===== src/rtl/bcd2bin.sv =====
// rtl/bcd2bin.sv - multi-cycle packed-BCD to unsigned binary converter
//
// Reverse double-dabble: the BCD word and the binary accumulator form one
// long register that is shifted right one bit per SHIFT cycle.  Between
// shifts, every BCD digit that reads 8 or more has 3 subtracted (ADJ cycle),
// undoing the halving of the decimal weight that crossed a digit boundary.
// BIN_W shifts and BIN_W-1 adjusts give a result 2*BIN_W-1 cycles after start.
//
// Ports:
//   clk      - clock, rising edge
//   rst_n    - asynchronous active-low reset
//   start_i  - conversion request, sampled only while idle
//   bcd_i    - packed BCD input, digit k at bits [4k+3:4k], sampled with start
//   busy_o   - high while a conversion is running
//   done_o   - one-cycle pulse when bin_o/err_o update
//   bin_o    - registered binary result, held until the next done_o
//   err_o    - invalid-digit flag, valid with done_o and held with bin_o
//
// Build option: define BCD2BIN_DIGIT_CHECK_EN to flag input digits above 9
// (err_o=1, bin_o=0).  Without it err_o is tied low and no check logic exists.

module bcd2bin #(
    parameter int DIGITS = 6,
    parameter int BIN_W  = 20
) (
    input  logic                  clk,
    input  logic                  rst_n,
    input  logic                  start_i,
    input  logic [4*DIGITS-1:0]   bcd_i,
    output logic                  busy_o,
    output logic                  done_o,
    output logic [BIN_W-1:0]      bin_o,
    output logic                  err_o
);

    localparam int DW    = 4 * DIGITS;
    localparam int CNT_W = $clog2(BIN_W + 1);

    // Largest decimal value DIGITS digits can hold; the result must fit it.
    function automatic longint unsigned max_dec(input int d);
        longint unsigned v;
        v = 1;
        for (int i = 0; i < d; i++) begin
            v = v * 10;
        end
        return v - 1;
    endfunction

    localparam longint unsigned MAX_DEC = max_dec(DIGITS);

    generate
        if (BIN_W < 64) begin : g_width_check
            if ((64'd1 << BIN_W) <= MAX_DEC) begin : g_width_error
                $error("bcd2bin: BIN_W too small to hold the largest %0d-digit value", DIGITS);
            end
        end
    endgenerate

    typedef enum logic [1:0] {
        S_IDLE  = 2'd0,
        S_SHIFT = 2'd1,
        S_ADJ   = 2'd2
    } state_t;

    state_t             state_q, state_d;
    logic [DW-1:0]      bcd_buf_q, bcd_buf_d;
    logic [BIN_W-1:0]   bin_buf_q, bin_buf_d;
    logic [CNT_W-1:0]   cnt_q, cnt_d;
    logic [BIN_W-1:0]   bin_q, bin_d;
    logic               done_q, done_d;

    logic [DW-1:0]      bcd_shift;
    logic [BIN_W-1:0]   bin_shift;
    logic [DW-1:0]      bcd_adj;
    logic               last_shift;

    // One combined right shift: bcd LSB falls into bin MSB, zero enters bcd MSB.
    assign {bcd_shift, bin_shift} = {bcd_buf_q, bin_buf_q} >> 1;

    // Per-digit correction, digits independent (no borrow between them).
    generate
        for (genvar k = 0; k < DIGITS; k++) begin : g_adj
            assign bcd_adj[4*k +: 4] = (bcd_buf_q[4*k +: 4] >= 4'd8)
                                     ? (bcd_buf_q[4*k +: 4] - 4'd3)
                                     : bcd_buf_q[4*k +: 4];
        end
    endgenerate

    assign last_shift = (state_q == S_SHIFT) && (cnt_q == CNT_W'(BIN_W - 1));

`ifdef BCD2BIN_DIGIT_CHECK_EN
    logic bad_q, bad_d;
    logic err_q, err_d;
    logic [DIGITS-1:0] digit_bad;

    generate
        for (genvar k = 0; k < DIGITS; k++) begin : g_chk
            assign digit_bad[k] = (bcd_i[4*k +: 4] > 4'd9);
        end
    endgenerate
`endif

    // State register
    always_ff @(posedge clk or negedge rst_n) begin
        if (!rst_n) begin
            state_q <= S_IDLE;
        end else begin
            state_q <= state_d;
        end
    end

    // Next-state logic
    always_comb begin
        state_d = state_q;
        case (state_q)
            S_IDLE:  if (start_i) state_d = S_SHIFT;
            S_SHIFT: state_d = last_shift ? S_IDLE : S_ADJ;
            S_ADJ:   state_d = S_SHIFT;
            default: state_d = S_IDLE;
        endcase
    end

    // Output decode from registered state only
    always_comb begin
        busy_o = (state_q != S_IDLE);
    end

    // Datapath next-state
    always_comb begin
        bcd_buf_d = bcd_buf_q;
        bin_buf_d = bin_buf_q;
        cnt_d     = cnt_q;
        bin_d     = bin_q;
        done_d    = 1'b0;
`ifdef BCD2BIN_DIGIT_CHECK_EN
        bad_d     = bad_q;
        err_d     = err_q;
`endif
        case (state_q)
            S_IDLE: begin
                if (start_i) begin
                    bcd_buf_d = bcd_i;
                    bin_buf_d = '0;
                    cnt_d     = '0;
`ifdef BCD2BIN_DIGIT_CHECK_EN
                    bad_d     = |digit_bad;
`endif
                end
            end
            S_SHIFT: begin
                bcd_buf_d = bcd_shift;
                bin_buf_d = bin_shift;
                cnt_d     = cnt_q + CNT_W'(1);
                if (last_shift) begin
                    done_d = 1'b1;
`ifdef BCD2BIN_DIGIT_CHECK_EN
                    bin_d  = bad_q ? '0 : bin_shift;
                    err_d  = bad_q;
`else
                    bin_d  = bin_shift;
`endif
                end
            end
            S_ADJ: begin
                bcd_buf_d = bcd_adj;
            end
            default: begin
                bcd_buf_d = bcd_buf_q;
            end
        endcase
    end

    // Datapath registers
    always_ff @(posedge clk or negedge rst_n) begin
        if (!rst_n) begin
            bcd_buf_q <= '0;
            bin_buf_q <= '0;
            cnt_q     <= '0;
            bin_q     <= '0;
            done_q    <= 1'b0;
`ifdef BCD2BIN_DIGIT_CHECK_EN
            bad_q     <= 1'b0;
            err_q     <= 1'b0;
`endif
        end else begin
            bcd_buf_q <= bcd_buf_d;
            bin_buf_q <= bin_buf_d;
            cnt_q     <= cnt_d;
            bin_q     <= bin_d;
            done_q    <= done_d;
`ifdef BCD2BIN_DIGIT_CHECK_EN
            bad_q     <= bad_d;
            err_q     <= err_d;
`endif
        end
    end

    assign done_o = done_q;
    assign bin_o  = bin_q;
`ifdef BCD2BIN_DIGIT_CHECK_EN
    assign err_o  = err_q;
`else
    assign err_o  = 1'b0;
`endif

endmodule


===== config.mk =====
export PLATFORM = ihp-sg13g2
export DESIGN_NAME = bcd2bin
export DESIGN_NICKNAME = d
export VERILOG_FILES = /design/src/rtl/bcd2bin.sv
export SDC_FILE = /design/constraint.sdc
export NUM_CORES = 1
export LEC_CHECK = 0
export BUFFER_PORTS_ARGS = -buffer_cell sg13g2_buf_2
export CORE_AREA = 20 20 158 161
export CTS_CLUSTER_DIAMETER = 150
export DETAILED_ROUTE_END_ITERATION = 6
export DIE_AREA = 0 0 178 181
export GPL_ROUTABILITY_DRIVEN = 0
export PLACE_DENSITY = 0.64
export SLEW_MARGIN = 20
export SYNTH_ARGS = -nofsm -noshare
export SYNTH_HDL_FRONTEND = slang
export SYNTH_SLANG_ARGS = --single-unit
export TNS_END_PERCENT = 5

===== constraint.sdc =====
create_clock -name clk -period 1.2 [get_ports clk]
set_clock_uncertainty 0.05 [all_clocks]
set_input_delay 0.12 -clock clk [delete_from_list [all_inputs] [get_ports clk]]
set_output_delay 0.12 -clock clk [all_outputs]
set_load 0.05 [all_outputs]

==> results of run 1 <==
[routing by layer]
metal   routed length, um  track usage [%]  up-vias
Metal5                  0                0        -
Metal4                103                0        0
Metal3               5900             9.08       23
Metal2               6380             12.3     1374
Metal1                  -                -     1603
[how the worst max path moves through the flow]
stage                                       from                        end  slack (ns)  cells after the start
after floorplan           state_q[0]$_DFFE_PN0P_       bin_o[0]$_DFFE_PN0P_       0.004                      6
after global placement    state_q[0]$_DFFE_PN0P_  bin_buf_q[15]$_DFFE_PN0P_        0.04                      6
after detailed placement  state_q[0]$_DFFE_PN0P_   bin_buf_q[5]$_DFFE_PN0P_      -0.002                      6
after CTS                 state_q[1]$_DFFE_PN0P_  bcd_buf_q[10]$_DFFE_PN0P_       0.002                      7
after global routing      state_q[0]$_DFFE_PN0P_       bin_o[5]$_DFFE_PN0P_       -0.06                      5
final                     state_q[0]$_DFFE_PN0P_       bin_o[3]$_DFFE_PN0P_        0.03                      5
[metrics by stage]
| stage | cell area [um2] | cells | util, % | TNS, ns | setup slack [ns] |
|---|---|---|---|---|---|
| floorplan | 6560 | 372 | - | 0 | 0.00410 |
| global placement | 7350 | 464 | 39.2 | 0 | 0.0378 |
| detailed placement | 7360 | 465 | 39.3 | -0.00245 | -0.00238 |
| CTS | 7850 | 493 | 41.9 | 0 | 0.00175 |
| global route | 7920 | 495 | 42.2 | -0.798 | -0.0623 |
| finish | 7920 | 495 | 42.2 | 0 | 0.0297 |
[synth_stat cells]
library cell,count
a21o_1,11
a21oi_1,25
a221oi_1,9
a22oi_1,36
and2_1,10
and4_1,1
buf_1,17
buf_2,2
buf_8,3
dfrbpq_1,71
inv_1,37
mux2_1,36
nand2_1,10
nand2b_1,18
nand3_1,2
nand3b_1,1
nand4_1,2
nor2_1,15
nor2b_1,22
nor2b_2,1
nor3_1,13
nor4_2,1
o21ai_1,24
or2_1,2
tielo,1
xor2_1,2
[what timing repair did]
item	4_1_cts	5_1_grt
gates cloned	0	0
setup buffers	1	2
setup endpoints to repair	7	35
hold buffers	1	0
gates resized for setup	4	14
endpoints found under the hold margin	2	0
pin swaps	1	6
[area by class of cell]
type / count / area share (%)
tie cells: 1 / 0.0917
inverters: 37 / 2.54
flip-flops and latches: 71 / 44.0
clock inverters: 9 / 0.619
clock buffers: 17 / 4.95
multi-input cells: 241 / 33.7
repair buffers: 119 / 14.1
[worst max-delay path: stages (launching register included)]
cell      delay (ns)
dfrbpq_2        0.20
nor2b_2         0.12
nand3_1         0.09
nor4_2          0.23
buf_4           0.20
mux2_1          0.17
[cell families after synthesis]
| family | after synthesis | synth area share (%) |
|---|---|---|
| multiplexers | 36 | 9.96 |
| AND/OR/NAND/NOR | 98 | 13.3 |
| flip-flops | 71 | 53.0 |
| buffers and inverters | 59 | 6.31 |
| other | 1 | 0.111 |
| XOR/XNOR | 2 | 0.443 |
| AO/OA/AOI/OAI | 105 | 16.9 |
[where the power goes]
group          switching, mW  internal (mW)
clock                  0.659           1.03
sequential             0.120           3.52
combinational          0.120          0.112
total                  0.899           4.65
[sequential cells by signal (all words and copies together), names as in the netlist]
signal	count
bcd_buf_q	24
bin_o	20
bin_buf_q	19
cnt_q	5
state_q	2
done_o	1
==> reports/metrics.csv, run 1 <==
stage,metric,value,unit
timing,Final Hold Vio Count,0,
power,Tot Pwr,5.55,mW
timing,fmax,854,MHz
timing,final period utilization,97.5,%
critical_path,critical path required time,1.37,ns
die,Well Taps,0,
logic_synthesis,dominant cell type by area after synthesis,dfrbpq_1,
die,DIE AREA,32200,um2
cts,Clock Tree Root,buf_4,
grt,largest net degree at the start of global routing,17,
worst_hold_path,hold path endpoint,bcd_buf_q[22]$_DFFE_PN0P_,
logic_synthesis,post-synth top area share,53.0,%
finish,Nets,515,
die,number of I/O pins,50,
critical_path,Worst R2R End,bin_o[3]$_DFFE_PN0P_,
logic_synthesis,Ys Warns,1,
power,P_leak,727,nW
finish,multi-input logic area,2670,um2
run_status,status,finished with violations,
grt,GRT Util Overall,5.28,%
drt,via count of the routed design,3000,
power,Cell Pwr Density,701,nW/um2
drt,DR pass1 iterations,4,
drt,"antenna viol nets, final",0,
run_status,failing checks,fanout limit,
cts,clock-pin slew on the worst setup and hold paths,0.03,ns
grt,global-route wire length before repair,19400,um
critical_path,crit-path max FO,7,
timing,hold slack final,0.0272,ns
timing,final setup fails,0,
die,row count,36,
finish,total area of sequential cells,3480,um2
finish,most frequent cells in the layout,"dfrbpq_1 (69), buf_2 (66), inv_1 (46), buf_1 (41)",
cts,clock sinks,71,
critical_path,register-to-register setup slack,0.03,ns
timing,worst slew pin tran,0.234,ns
timing,Final Max Slew Viols,0,
cts,Inserted Clock Buffers,17,
power,worst vdd ir,12300,uV
timing,Rel. slew slack,90.7,%
place,port bufs,48,
critical_path,R2R cell count,5,
timing,max-fanout violation count,1,
finish,Ant. Diodes,0,
critical_path,CP Capture Type,flip-flop,
logic_synthesis,Syn Nets,399,
critical_path,CP Class,flip-flop to flip-flop,
logic_synthesis,Post-Syn Area,6560,um2
cts,Worst-Skew Late Latency,0.33,ns
drt,Post-route DRC,0,
logic_synthesis,distinct cell type count after synthesis,26,
worst_hold_path,worst hold stages,3,
drt,Avg WL per Cell,25.0,um
critical_path,Startpoint Class,flip-flop,
place,hpwl dp,9590,um
critical_path,RR Startpoint,state_q[0]$_DFFE_PN0P_,
grt,number of global-route vias before repair,3048,
worst_hold_path,Min-Delay Path Class,input pin to flip-flop,
logic_synthesis,Post-Syn Instances,372,
finish,Layout area overhead,20.7,%
die,Chip Height,181,um
finish,Fillers,1123,
worst_hold_path,Hold Startpoint,bcd_i[22],
die,Core Box Area,18700,um2
finish,share of layout cells above drive strength 1,20.2,%
grt,initial antenna violation count,0,
finish,"most common cell after layout, fill and taps aside",dfrbpq_1,
run,Max-cap violations,0,
cts,TritonCTS clock tree,built,
cts,clk buf depth,2,
cts,H-tree depth,4,
logic_synthesis,mean post-synth cell area,17.6,um2
logic_synthesis,Synth Register Bits,71,
critical_path,CP arrival,1.34,ns
logic_synthesis,synth top area cells,"dfrbpq_1 (53%), mux2_1 (10%), a22oi_1 (6.0%)",
drt,vias per std cell,6.06,
grt,total gr overflow,0,
logic_synthesis,post-synthesis sequential area ratio,53.0,%
drt,Starting DRT DRC Count,126,
die,Die W,178,um
die,starting density of the core,35.0,%
timing,RSZ-0062 raised after global routing,yes,
timing,post-route minimum period,1.17,ns
drt,DRT Wirelength,12400,um
(Power assumes the default switching activity.)
==> run 2, diff against run 1 <==
--- a/config.mk
+++ b/config.mk
@@ -7,11 +7,11 @@
 export LEC_CHECK = 0
 export BUFFER_PORTS_ARGS = -buffer_cell sg13g2_buf_2
 export CORE_AREA = 20 20 158 161
-export CTS_CLUSTER_DIAMETER = 150
+export CTS_CLUSTER_DIAMETER = 200
 export DETAILED_ROUTE_END_ITERATION = 6
 export DIE_AREA = 0 0 178 181
 export GPL_ROUTABILITY_DRIVEN = 0
-export PLACE_DENSITY = 0.64
+export PLACE_DENSITY = 0.62
 export SLEW_MARGIN = 20
 export SYNTH_ARGS = -nofsm -noshare
 export SYNTH_HDL_FRONTEND = slang
==> constraint.sdc (replaced) <==
create_clock -name clk -period 1.3 [get_ports clk]
set_clock_uncertainty 0.05 [all_clocks]
set_input_delay 0.13 -clock clk [delete_from_list [all_inputs] [get_ports clk]]
set_output_delay 0.13 -clock clk [all_outputs]
set_load 0.05 [all_outputs]
==> reports/metrics.csv, run 2 (synthesized netlist as in run 1, its figures left out) <==
stage,metric,value,unit
run_status,status,finished with violations,
run_status,failing checks,fanout limit,
finish,Biggest register,bcd_buf_q,
die,DIE AREA,32200,um2
power,P_leak,731,nW
worst_hold_path,Min-Delay Path Class,input pin to async pin,
power,worst vdd ir,7130,uV
grt,total gr overflow,0,
place,hpwl dp,9420,um
drt,via count of the routed design,2920,
timing,fmax,815,MHz
timing,max-fanout violation count,1,
die,starting density of the core,35.0,%
die,Well Taps,0,
cts,clock sinks,71,
drt,Starting DRT DRC Count,117,
finish,Final Non-Filler Cells,479,
die,Chip Height,181,um
finish,share of layout cells above drive strength 1,17.5,%
timing,Rel. slew slack,87.5,%
finish,Ant. Diodes,0,
run,Max-cap violations,0,
critical_path,CP Class,flip-flop to flip-flop,
grt,global-route wire length before repair,19900,um
critical_path,CP Capture Type,flip-flop,
die,row count,36,
timing,Final Max Slew Viols,0,
timing,final setup fails,0,
timing,worst slew pin tran,0.314,ns
die,Core Box Area,18700,um2
grt,number of global-route vias before repair,3129,
critical_path,critical path required time,1.46,ns
finish,most frequent cells in the layout,"dfrbpq_1 (71), buf_2 (62), inv_1 (46), buf_1 (38)",
finish,Fillers,1186,
drt,DRT Wirelength,12300,um
timing,post-route minimum period,1.23,ns
timing,RSZ-0062 raised after global routing,yes,
place,port bufs,48,
critical_path,crit-path max FO,7,
drt,DR pass1 iterations,4,
timing,final period utilization,94.3,%
drt,vias per std cell,6.10,
grt,initial antenna violation count,0,
power,Cell Pwr Density,669,nW/um2
cts,Post-CTS Setup Inserts,0,
cts,Clock Tree Root,buf_4,
grt,GRT Util Overall,5.33,%
grt,largest net degree at the start of global routing,17,
critical_path,CP arrival,1.38,ns
place,DP Cell Count,453,
critical_path,Startpoint Class,flip-flop,
cts,H-tree depth,4,
timing,sum of negative setup slack,0,ns
die,Die W,178,um
drt,Post-route DRC,0,
finish,Final Cell Area,7680,um2
drt,Avg WL per Cell,25.6,um
cts,Hold Buf Count CTS,0,
finish,number of flip-flops in the largest register,24,
cts,TritonCTS clock tree,built,
finish,Layout area overhead,17.1,%
drt,"antenna viol nets, final",0,
finish,"most common cell after layout, fill and taps aside",dfrbpq_1,
cts,clock-pin slew on the worst setup and hold paths,0.04,ns
cts,Inserted Clock Buffers,17,
die,number of I/O pins,50,
timing,Final Hold Vio Count,0,
power,Tot Pwr,5.13,mW
place,dpl cell area,7230,um2
cts,Worst-Skew Late Latency,0.34,ns
finish,Nets,499,
cts,clk buf depth,2,
-- run 2: worst max-delay path, cell delays in order, from the launching register on --
cell	delay, ns
dfrbpq_1	0.19
buf_2	0.11
buf_2	0.13
buf_1	0.16
nor2b_1	0.16
a221oi_1	0.08
a21o_1	0.14
a22oi_1	0.08
-- run 2: power by group --
group          internal (mW)  total, mW  switching, mW
clock network          0.948       1.57          0.619
registers               3.24       3.35          0.109
logic                  0.103      0.214          0.111
-- run 2: per-layer routing --
layer	vias up	GRT usage, %	wire length, um	share of wire [%]
Metal2	1319	12.3	6240	51
Metal1	1559	-	-	-
Metal5	-	0	0	0
Metal3	42	9.30	5900	48
Metal4	0	0	147	1.2
-- run 2: path summary, 6_finish.rpt --
check / startpoint / end / slack (ns) / cells past startpoint
setup / recovery: state_q[1]$_DFFE_PN0P_ / bcd_buf_q[10]$_DFFE_PN0P_ / 0.07 / 7
hold / removal: rst_n / cnt_q[4]$_DFFE_PN0P_ / 0.02 / 1
setup reg to reg: state_q[1]$_DFFE_PN0P_ / bcd_buf_q[10]$_DFFE_PN0P_ / 0.07 / 7
hold reg to reg: bin_buf_q[1]$_DFFE_PN0P_ / bin_buf_q[1]$_DFFE_PN0P_ / 0.26 / 2
max in group asynchronous: rst_n / bin_o[14]$_DFFE_PN0P_ / 0.80 / 3
min in group clk: bcd_i[22] / bcd_buf_q[22]$_DFFE_PN0P_ / 0.03 / 3
-- run 2: cell type report --
type	count	area [um2]	share of cell area (%)
clock buffer	17	392	5.10
sequential	71	3480	45.3
tie	1	7.26	0.0945
multi-input combinational	241	2660	34.7
inverter	37	201	2.62
clock inverter	9	49.0	0.638
timing repair buffer	103	891	11.6
-- run 2: timing repair --
action / in CTS / in global routing
resized for setup: 0 / 4
setup endpoints to repair: 0 / 17
hold endpoints to repair: 0 / 0
-- run 2: stage by stage --
step	hold slack [ns]	util, %	worst slack (ns)
after detailed placement	0.256	38.6	0.0519
after global placement	0.249	38.6	0.0826
final	0.0164	41.0	0.0737
after CTS	0.0114	40.9	0.0328
after floorplan	0.177	-	0.104
after global routing	0.00838	41.0	-0.0139
==> run 3, diff against run 2 <==
--- a/config.mk
+++ b/config.mk
@@ -8,6 +8,7 @@
 export BUFFER_PORTS_ARGS = -buffer_cell sg13g2_buf_2
 export CORE_AREA = 20 20 158 161
 export CTS_CLUSTER_DIAMETER = 200
+export CTS_CLUSTER_SIZE = 7
 export DETAILED_ROUTE_END_ITERATION = 6
 export DIE_AREA = 0 0 178 181
 export GPL_ROUTABILITY_DRIVEN = 0
==> constraint.sdc (replaced) <==
create_clock -name clk -period 1.51 [get_ports clk]
set_clock_uncertainty 0.05 [all_clocks]
set_input_delay 0.151 -clock clk [delete_from_list [all_inputs] [get_ports clk]]
set_output_delay 0.151 -clock clk [all_outputs]
set_load 0.05 [all_outputs]
==> reports/metrics.csv, run 3 (synthesized netlist as in run 1, its figures left out) <==
stage,metric,value,unit
power,Cell Pwr Density,581,nW/um2
timing,Final Max Slew Viols,0,
finish,Fillers,1156,
power,P_leak,738,nW
cts,clock-pin slew on the worst setup and hold paths,0.03,ns
critical_path,worst-path cell chain,buf_1 -> nor2_2 -> buf_4 -> inv_1 -> buf_2,
drt,via count of the routed design,2903,
grt,GRT Util Overall,5.25,%
die,row count,36,
finish,Ant. Diodes,0,
die,Core Box Area,18700,um2
place,DP Cell Count,440,
worst_hold_path,Min-Delay Path Class,input pin to flip-flop,
die,starting density of the core,35.0,%
cts,clock sinks,71,
cts,TritonCTS clock tree,built,
die,Die W,178,um
drt,DR pass1 iterations,4,
finish,Biggest register,bcd_buf_q,
drt,DRT Wirelength,12100,um
critical_path,CP arrival,1.19,ns
critical_path,CP Capture Type,output pin,
finish,"most common cell after layout, fill and taps aside",dfrbpq_1,
grt,largest net degree at the start of global routing,17,
drt,Starting DRT DRC Count,156,
die,number of I/O pins,50,
power,combinational share of power,4.0,%
drt,Post-route DRC,0,
finish,number of flip-flops in the largest register,24,
critical_path,Max stage delay on crit path,0.22,ns
finish,"Core Util, Final",40.3,%
grt,total gr overflow,0,
critical_path,Startpoint Class,flip-flop,
critical_path,CP Class,flip-flop to output pin,
cts,Clock Tree Root,buf_4,
run_status,failing checks,fanout limit,
cts,Inserted Clock Buffers,17,
die,Chip Height,181,um
place,port bufs,48,
timing,RSZ-0062 raised after global routing,no,
timing,sum of negative setup slack,0,ns
timing,worst slew pin tran,0.311,ns
drt,Avg WL per Cell,25.9,um
finish,total area of sequential cells,3480,um2
grt,global-route wire length before repair,19300,um
grt,number of global-route vias before repair,3025,
critical_path,crit-path max FO,7,
power,Net Sw Frac,15.9,%
cts,clk buf depth,2,
timing,Final Hold Vio Count,0,
cts,Worst-Skew Late Latency,0.33,ns
worst_hold_path,worst hold stages,4,
power,net switching power,698,uW
finish,Final Cell Area,7560,um2
place,dpl cell area,7110,um2
power,design internal power,3.69,mW
run,Max-cap violations,0,
run_status,status,finished with violations,
die,DIE AREA,32200,um2
cts,H-tree depth,4,
power,worst vdd ir,6760,uV
timing,max-fanout violation count,1,
drt,vias per std cell,6.23,
finish,Final Non-Filler Cells,466,
place,hpwl dp,9250,um
critical_path,R2R cell count,5,
timing,Rel. slew slack,87.6,%
timing,post-route minimum period,1.39,ns
timing,final setup fails,0,
power,power share of the sequential group,65.8,%
grt,initial antenna violation count,0,
finish,share of layout cells above drive strength 1,16.5,%
die,Well Taps,0,
critical_path,critical path required time,1.31,ns
critical_path,Buf/Inv on CP,4,
critical_path,Critical Path Stages,5,
critical_path,Slowest cell on crit path,dfrbpq_1,
finish,Layout area overhead,15.2,%
critical_path,critical path's top delay family,buffers and inverters,
finish,Nets,486,
timing,final period utilization,91.8,%
drt,"antenna viol nets, final",0,
power,Clk pwr share,30.1,%
timing,fmax,721,MHz
finish,multi-input logic area,2670,um2
finish,most frequent cells in the layout,"dfrbpq_1 (71), buf_2 (55), inv_1 (46), mux2_1 (36), a22oi_1 (36)",
==> run 3: changes by cell type in the layout (fill, tap and decap cells not counted) <==
cell and delta:
nor2_1 -1, buf_1 -5, buf_2 -7, nor2_2 +1, buf_8 -1
==> run 3: layer usage <==
layer / GRT usage, % / share of wire [%] / routed length, um
Metal2: 12.2 / 50 / 6060
Metal5: 0 / 0 / 0
Metal3: 9.11 / 48 / 5820
Metal4: 0 / 1.6 / 197
==> run 3: through the flow <==
stage / power, mW / setup WS [ns] / hold WS (ns)
floorplan: 2.99 / 0.314 / 0.198
global placement: 3.09 / 0.207 / 0.246
finish: 4.39 / 0.124 / 0.0559
CTS: 4.42 / 0.0721 / 0.0432
global route: 4.53 / 0.0133 / 0.0475
detailed placement: 3.09 / 0.148 / 0.245
==> run 3: path summary, 6_finish.rpt <==
kind                                                   to  slack [ns]                      from
min in group asynchronous        bin_buf_q[1]$_DFFE_PN0P_        0.14                     rst_n
max in group asynchronous        bcd_buf_q[9]$_DFFE_PN0P_        0.98                     rst_n
worst min register to register   bin_buf_q[1]$_DFFE_PN0P_        0.25  bin_buf_q[1]$_DFFE_PN0P_
worst max-delay path                               busy_o        0.12    state_q[0]$_DFFE_PN0P_
worst max register to register       bin_o[5]$_DFFE_PN0P_        0.14    state_q[0]$_DFFE_PN0P_
worst min-delay path            bcd_buf_q[23]$_DFFE_PN0P_        0.06                 bcd_i[23]
==> run 3: power by group through the flow <==
stage / Sequential (mW) / Combinational [mW] / Clock, mW
2_1_floorplan: 2.88 / 0.104 / 0
3_3_place_gp: 2.92 / 0.172 / 0
3_5_place_dp: 2.92 / 0.175 / 0
4_1_cts: 2.89 / 0.177 / 1.35
5_1_grt: 2.91 / 0.202 / 1.42
6_report: 2.89 / 0.177 / 1.32
==> run 3: layout make-up <==
cell class                      instances  area share, %
Sequential cell                        71           46.0
Multi-Input combinational cell        241           35.3
Timing Repair Buffer                   90           10.2
Clock buffer                           17           5.18
Inverter                               37           2.66
Clock inverter                          9          0.648
Tie cell                                1         0.0960
==> run 3: repair_timing <==
item,CTS,global route
hold buffers,0,0
setup endpoints to repair,1,1
setup buffers,0,0
gates resized for setup,1,1
pin swaps,0,0
==> run 3: worst register-to-register path, stage delays in order, from the launching register on <==
cell and delay (ns):
dfrbpq_1 0.24, nor2b_2 0.17, nand3_1 0.11, nor4_2 0.27, buf_2 0.23, mux2_1 0.18
